[src/rtl/lattice_boundary_scanner.sv]
// Raster scanner for an NX x NY lattice: one classified node per handshake.
// Emits coordinates, linear address and a one-hot boundary class per node.
module lattice_boundary_scanner #(
  parameter int NX = 16,
  parameter int NY = 16,
  parameter int XW = $clog2(NX),
  parameter int YW = $clog2(NY),
  parameter int AW = $clog2(NX * NY)
) (
  input  logic          clk,
  input  logic          rst_n,
  input  logic          start,
  input  logic          lid_en,
  input  logic          out_ready,
  output logic          out_valid,
  output logic [XW-1:0] out_x,
  output logic [YW-1:0] out_y,
  output logic [AW-1:0] out_addr,
  output logic          out_last,
  output logic          lid,
  output logic          top_wall,
  output logic          bottom_wall,
  output logic          left_wall,
  output logic          right_wall,
  output logic          interior,
  output logic          busy,
  output logic          done
);

  typedef enum logic {IDLE, SCAN} state_t;

  localparam logic [XW-1:0] XMAX = XW'(NX - 1);
  localparam logic [YW-1:0] YMAX = YW'(NY - 1);

  state_t        state, state_n;
  logic [1:0]    rs;
  logic          rst_i;
  logic [XW-1:0] x_q, x_n;
  logic [YW-1:0] y_q, y_n;
  logic [AW-1:0] addr_q, addr_n;
  logic          last_q, last_n;
  logic [5:0]    cls_q, cls_n;
  logic          lidm_q, lidm_n;
  logic          done_q, done_n;

  // Flags packed as {lid, top, bottom, left, right, interior}.
  function automatic logic [5:0] classify(
    input logic [XW-1:0] x,
    input logic [YW-1:0] y,
    input logic          lm
  );
    if (y == YMAX && x != '0 && x != XMAX)
      classify = lm ? 6'b100000 : 6'b010000;
    else if (y == '0)
      classify = 6'b001000;
    else if (x == '0)
      classify = 6'b000100;
    else if (x == XMAX)
      classify = 6'b000010;
    else
      classify = 6'b000001;
  endfunction

  // Release of reset is brought onto the clock before the core sees it.
  always_ff @(posedge clk or negedge rst_n) begin
    if (!rst_n) rs <= 2'b00;
    else        rs <= {rs[0], 1'b1};
  end

  assign rst_i = rs[1];

  always_ff @(posedge clk or negedge rst_i) begin
    if (!rst_i) begin
      state  <= IDLE;
      x_q    <= '0;
      y_q    <= '0;
      addr_q <= '0;
      last_q <= 1'b0;
      cls_q  <= '0;
      lidm_q <= 1'b0;
      done_q <= 1'b0;
    end else begin
      state  <= state_n;
      x_q    <= x_n;
      y_q    <= y_n;
      addr_q <= addr_n;
      last_q <= last_n;
      cls_q  <= cls_n;
      lidm_q <= lidm_n;
      done_q <= done_n;
    end
  end

  always_comb begin
    state_n = state;
    x_n     = x_q;
    y_n     = y_q;
    addr_n  = addr_q;
    last_n  = last_q;
    cls_n   = cls_q;
    lidm_n  = lidm_q;
    done_n  = 1'b0;
    unique case (state)
      IDLE: begin
        if (start) begin
          state_n = SCAN;
          lidm_n  = lid_en;
          x_n     = '0;
          y_n     = '0;
          addr_n  = '0;
          last_n  = 1'b0;
          cls_n   = classify('0, '0, lid_en);
        end
      end
      SCAN: begin
        if (out_ready) begin
          if (last_q) begin
            state_n = IDLE;
            x_n     = '0;
            y_n     = '0;
            addr_n  = '0;
            last_n  = 1'b0;
            cls_n   = '0;
            done_n  = 1'b1;
          end else begin
            addr_n = addr_q + 1'b1;
            if (x_q == XMAX) begin
              x_n = '0;
              y_n = y_q + 1'b1;
            end else begin
              x_n = x_q + 1'b1;
            end
            last_n = (x_n == XMAX) && (y_n == YMAX);
            cls_n  = classify(x_n, y_n, lidm_q);
          end
        end
      end
    endcase
  end

  assign out_valid   = (state == SCAN);
  assign busy        = (state == SCAN);
  assign out_x       = x_q;
  assign out_y       = y_q;
  assign out_addr    = addr_q;
  assign out_last    = last_q;
  assign lid         = cls_q[5];
  assign top_wall    = cls_q[4];
  assign bottom_wall = cls_q[3];
  assign left_wall   = cls_q[2];
  assign right_wall  = cls_q[1];
  assign interior    = cls_q[0];
  assign done        = done_q;

endmodule

[config.mk]
export PLATFORM = ihp-sg13g2
export DESIGN_NAME = lattice_boundary_scanner
export DESIGN_NICKNAME = d
export VERILOG_FILES = /design/src/rtl/lattice_boundary_scanner.sv
export SDC_FILE = /design/constraint.sdc
export NUM_CORES = 1
export LEC_CHECK = 0
export BUFFER_PORTS_ARGS = -buffer_cell sg13g2_buf_2
export CAP_MARGIN = 15
export CORE_AREA = 22 22 101 104
export CTS_CLUSTER_SIZE = 8
export DETAILED_ROUTE_END_ITERATION = 16
export DIE_AREA = 0 0 123 126
export SLEW_MARGIN = 10
export SYNTH_ARGS = -nofsm -noshare
export SYNTH_HDL_FRONTEND = slang
export SYNTH_SLANG_ARGS = --single-unit
[constraint.sdc]
create_clock -name clk -period 2.73 [get_ports clk]
set_input_delay 0.1365 -clock clk [delete_from_list [all_inputs] [get_ports clk]]
set_output_delay 0.1365 -clock clk [all_outputs]
set_load 0.01 [all_outputs]
==> impl_metrics.yaml, run 1 <==
outcome:
  status: "finished, final reports clean"
clock_tree:
  cts.sinks: 28
  htree_levels: 2
  cts_setup_buffers: 0
  clkTransAtPathRegs_ns: 0.05
  ctsHoldBuffers: 0
  clk_path_buf_depth: 2
  root_buffer: "buf_4"
  cts_resized: 0
  cts_inserted_buffers: 5
  cts_tree: "built"
  insertion_delay_ns: 0.19
layout:
  nets: 176
  diodes: 0
  fillers: 383
  final_area_mm2: 0.00273
  layout-drive-gt1-share_pct: 21.3
  area_delta_synth_final_pct: 12.4
synth:
  synth_area_leaders: "dfrbpq_1, xor2_1, o21ai_1, nor2_1, a21o_1"
  ys_seq_area_share_pct: 56.4
  yosysWarnings: 1
  synth_top_area_share_pct: 56.4
  avgSynthCellArea_um2: 18.6
  synth_top_area_cell: "dfrbpq_1"
  ys_ff_latch: 28
  synth_fp_nets: 136
  synth_ff_type: "dfrbpq_1"
  syn_area_mm2: 0.00243
  ys_top_cells_by_count: "dfrbpq_1, nor2_1, o21ai_1, nand2_1, xor2_1"
  synth_cell_types: 26
  postSynthCellCount: 131
  post-synth-top-count-cell: "dfrbpq_1"
grt:
  metal2_usage_pct: 10.4
  grt_pass1_wl_um: 6790
  grt_pass1_vias: 1101
  grtUsagemetal4_pct: 0
  grtUsageTotal_pct: 3.99
  antenna_found_initial: 0
  globalRouteOverflowTotal: 0
  busiest_layer: "Metal2"
  grt_start_max_net_pins: 9
  grt.metal3_usage_pct: 6.14
setup_path:
  slowest_delay_ns: 0.20
  reg2reg_depth: 6
  crit_family: "buffers and inverters"
  path_cells: "buf_1, nand3b_1, buf_1, buf_1, nor4_1, a21o_1"
  cp.depth: 6
  slowest_stage: "dfrbpq_1"
  path_class: "flop to flop"
  cp-end-kind: "flop"
  cp_common_cell: "buf_1"
  cp.arrival_ns: 1.31
  cp_num_buf_inv: 3
  startpoint_type: "flop"
  crit_fanout: 8
  crit_required_ns: 2.81
run:
  maxCapViolCount: 0
route:
  drc: 0
  drtIter0Drc: 40
  drt-pass1-iter-count: 4
  viasPerCell: 6.01
  routedWlPerCell_um: 25.2
  routed_wl_um: 4260
  num_vias: 1015
  ant_nets: 0
sta:
  final_hold_viol_count: 0
  finalClockSkew_ns: 0.00439
  timing.final.crit_period_ns: 1.23
  rsz0062_at_grt: "no"
  worstMarginPinSlew_ns: 0.323
  fmax_mhz: 814
  finalCritPeriodShare_pct: 45.0
  maxSlewHeadroom_pct: 87.1
  setup_viol: 0
  slew_violations: 0
  hold_ws_ns: 0.107
  drv_fanout: 0
  fin_tns_setup_ns: 0
floorplanning:
  nWellTaps: 0
  die_h_um: 126
  placementRows: 21
  core_area_mm2: 0.00625
  die-area_mm2: 0.0155
  start_util_pct: 38.9
  dieWidth_um: 123
  num_io_pins: 31
power_and_ir_drop:
  power_per_cell_area_mw_per_mm2: 383
  ir_worst_vdd_mv: 2.22
  finalPower_mw: 1.05
  p_leak_nw: 233
placement:
  io_buffer_count: 30
  place_area_mm2: 0.00266
  place.gp.congestion: 0.513
  dpl.hpwl_um: 3250
min_path:
  hold_class: "primary input to asynchronous set/reset pin"
-- routing by layer --
metal	wire, um	share of wire (%)
Metal2	2380	56
Metal3	1850	43
Metal4	31	0.73
Metal5	0	0
-- registers in the layout (all words and copies together), names as in the netlist --
register / flops
rs: 2
cls_q: 6
out_y: 4
busy: 1
out_addr: 8
out_x: 4
lidm_q: 1
done: 1
out_last: 1
-- path summary, 6_finish.rpt --
check / from / endpoint / slack (ns)
worst max-delay path: busy / out_y[3] / 1.50
worst max register to register: busy / out_y[3] / 1.50
worst min-delay path: rst_n / rs[0] / 0.11
worst min register to register: rs[0] / rs[1] / 0.20
max in group asynchronous: rs[1] / busy / 1.81
min in group clk: lid_en / lidm_q / 0.13
-- final cells by class --
cell class / instances / area (um2) / area share [%]
clock buffers: 5 / 72.6 / 2.65
multi-input cells: 89 / 905 / 33.1
inverters: 6 / 32.7 / 1.19
tie cells: 1 / 7.26 / 0.265
flip-flops and latches: 28 / 1370 / 50.2
repair buffers: 40 / 345 / 12.6
-- placed cells by master, fill, tap and decap left out, types with 4 or more instances in the layout --
| cell type | synthesis | final |
|---|---|---|
| nor3_1 | 4 | 4 |
| xor2_1 | 9 | 9 |
| nor4_1 | 4 | 4 |
| dfrbpq_1 | 28 | 28 |
| nand3_1 | 5 | 5 |
| a21o_1 | 7 | 7 |
| buf_4 | 2 | 5 |
| nand2b_1 | 4 | 4 |
| inv_1 | 6 | 6 |
| buf_1 | 1 | 10 |
| nor2_1 | 13 | 13 |
| nand2_1 | 9 | 9 |
| o21ai_1 | 12 | 12 |
| nand4_1 | 5 | 5 |
| buf_2 | 1 | 30 |
| and2_1 | 4 | 4 |
-- cell families (layout without fill, tap and decap cells) --
kind of cell / Yosys count / in the layout / synth area share [%]
XOR/XNOR: 9 / 9 / 5.37
other: 1 / 1 / 0.298
flip-flops: 28 / 28 / 56.4
AND/OR/NAND/NOR: 54 / 54 / 19.8
multiplexers: 3 / 3 / 2.31
buffers and inverters: 13 / 51 / 6.11
AO/OA/AOI/OAI: 23 / 23 / 9.69
-- power breakdown --
part	internal (mW)	switching, mW	total [mW]
Clock	0.0678	0.0808	0.149
Sequential	0.658	0.0583	0.716
Combinational	0.0919	0.0904	0.182
-- through the flow --
| stage | setup slack, ns | utilization (%) | instances |
|---|---|---|---|
| finish | 1.50 | 43.8 | 169 |
| global route | 1.39 | 43.8 | 169 |
| CTS | 1.50 | 43.8 | 169 |
| detailed placement | 1.52 | 42.6 | 164 |
| global placement | 1.59 | 42.6 | 164 |
| floorplan | 1.81 | - | 131 |
(Power assumes the default switching activity.)
==> run 2, diff against run 1 <==
Clock period 2.73 ns to 1.1 ns, I/O delays scaled along.
==> impl_metrics.yaml, run 2 (synthesized netlist as in run 1, its figures left out) <==
layout:
  layout_common_cells: "buf_2, dfrbpq_1, buf_1"
  largest_reg_flops: 8
  nets: 181
  layout-drive-gt1-share_pct: 21.3
  area_delta_synth_final_pct: 13.9
  finalNonFillerCells: 174
  fillers: 390
  layout_commonest_cell: "buf_2"
  diodes: 0
outcome:
  status: "finished, final reports clean"
floorplanning:
  start_util_pct: 38.9
  dieWidth_um: 123
  num_io_pins: 31
  placementRows: 21
  die-area_mm2: 0.0155
  die_h_um: 126
  nWellTaps: 0
  core_area_mm2: 0.00625
run:
  maxCapViolCount: 0
setup_path:
  path_class: "flop to flop"
  reg2reg_depth: 6
  cp.arrival_ns: 1.08
  crit_required_ns: 1.18
  endpoint: "out_y[2]"
  r2r_slack_ns: 0.10
  timing.rr.end: "out_y[2]"
  startpoint_type: "flop"
  crit_fanout: 8
  cp-end-kind: "flop"
  r2r-start: "busy"
  cp-startpoint: "busy"
route:
  routedWlPerCell_um: 24.4
  viasPerCell: 5.95
  ant_nets: 0
  drt-pass1-iter-count: 4
  drtIter0Drc: 36
  drc: 0
  num_vias: 1035
  routed_wl_um: 4240
power_and_ir_drop:
  clkPwrFrac_pct: 14.3
  p_comb_share_pct: 17.6
  power_per_cell_area_mw_per_mm2: 943
  finalPower_mw: 2.61
  p_leak_nw: 230
  pwr-share-seq_pct: 68.1
  p_int_mw: 2.03
  ir_worst_vdd_mv: 6.07
  switching_share_pct: 22.2
  p_switching_uw: 581
sta:
  rsz0062_at_grt: "no"
  slew_violations: 0
  setup_viol: 0
  drv_fanout: 0
  finalClockSkew_ns: 0.00339
  worstMarginPinSlew_ns: 0.267
  maxSlewHeadroom_pct: 89.3
  timing.final.crit_period_ns: 0.997
  fin_tns_setup_ns: 0
  final_hold_viol_count: 0
  fmax_mhz: 1000
  finalCritPeriodShare_pct: 90.7
placement:
  io_buffer_count: 30
  placed_cells: 169
  dpl.hpwl_um: 3340
  place.gp.congestion: 0.515
min_path:
  hold_class: "primary input to asynchronous set/reset pin"
grt:
  antenna_found_initial: 0
  grt_pass1_vias: 1013
  globalRouteOverflowTotal: 0
  grt_start_max_net_pins: 9
  grt_pass1_wl_um: 6490
  grtUsageTotal_pct: 3.82
clock_tree:
  cts_tree: "built"
  clk_path_buf_depth: 2
  htree_levels: 2
  clkTransAtPathRegs_ns: 0.05
  ctsHoldBuffers: 0
  cts_inserted_buffers: 5
  root_buffer: "buf_4"
  cts.sinks: 28
  insertion_delay_ns: 0.19
## run 2: changes by cell type in the layout (fill, tap and decap cells not counted), sizes merged
cell and delta:
buf +5
## run 2: worst max-delay path: stages, from the launching register on
cell and delay (ns):
dfrbpq_1 0.23, nand3b_1 0.17, buf_1 0.18, buf_1 0.11, nor2_1 0.05, and2_1 0.09
a21o_1 0.06
## run 2: worst min path at each step
stage | startpoint | end | slack, ns | cells after the start
2_1_floorplan | rst_n | rs[0] | 0.15 | 0
3_3_place_gp | rs[0] | rs[1] | 0.19 | 0
3_5_place_dp | rs[0] | rs[1] | 0.19 | 0
4_1_cts | rst_n | rs[0] | 0.02 | 1
5_1_grt | rst_n | rs[0] | 0.01 | 1
6_report | rst_n | rs[0] | 0.03 | 1
## run 2: per-layer routing
metal   vias to the layer above  wire length [um]  global-route usage, %
Metal1                      555                 -                      -
Metal2                      472              2450                   10.2
Metal3                        8              1760                   5.71
Metal4                        0                33                      0
Metal5                        -                 0                      0
## run 2: final cells by class
| cell class | count | area [um2] | share of cell area [%] |
|---|---|---|---|
| Sequential cell | 28 | 1370 | 49.5 |
| Multi-Input combinational cell | 89 | 905 | 32.7 |
| Timing Repair Buffer | 45 | 383 | 13.8 |
| Inverter | 6 | 32.7 | 1.18 |
| Clock buffer | 5 | 72.6 | 2.62 |
| Tie cell | 1 | 7.26 | 0.262 |
## run 2: through the flow
stage / hold slack, ns / area [um2] / util, % / worst slack [ns]
6_report: 0.0255 / 2770 / 44.4 / 0.103
5_1_grt: 0.00989 / 2770 / 44.4 / 0.00310
4_1_cts: 0.0190 / 2770 / 44.3 / 0.0581
3_5_place_dp: 0.190 / 2700 / 43.2 / 0.0732
3_3_place_gp: 0.189 / 2700 / 43.2 / 0.130
2_1_floorplan: 0.152 / 2430 / - / 0.176
## run 2: repair_timing
action | in CTS | in global routing
hold endpoints to repair | 0 | 0
endpoints found under the setup margin | 0 | 7
setup buffers | 0 | 0
resized for setup | 0 | 1
## run 2: power groups by stage
stage / registers (mW) / logic, mW / clock network, mW
finish: 1.78 / 0.461 / 0.373
global route: 1.80 / 0.511 / 0.418
CTS: 1.78 / 0.475 / 0.383
detailed placement: 1.80 / 0.471 / 0
global placement: 1.79 / 0.468 / 0
floorplan: 1.81 / 0.229 / 0
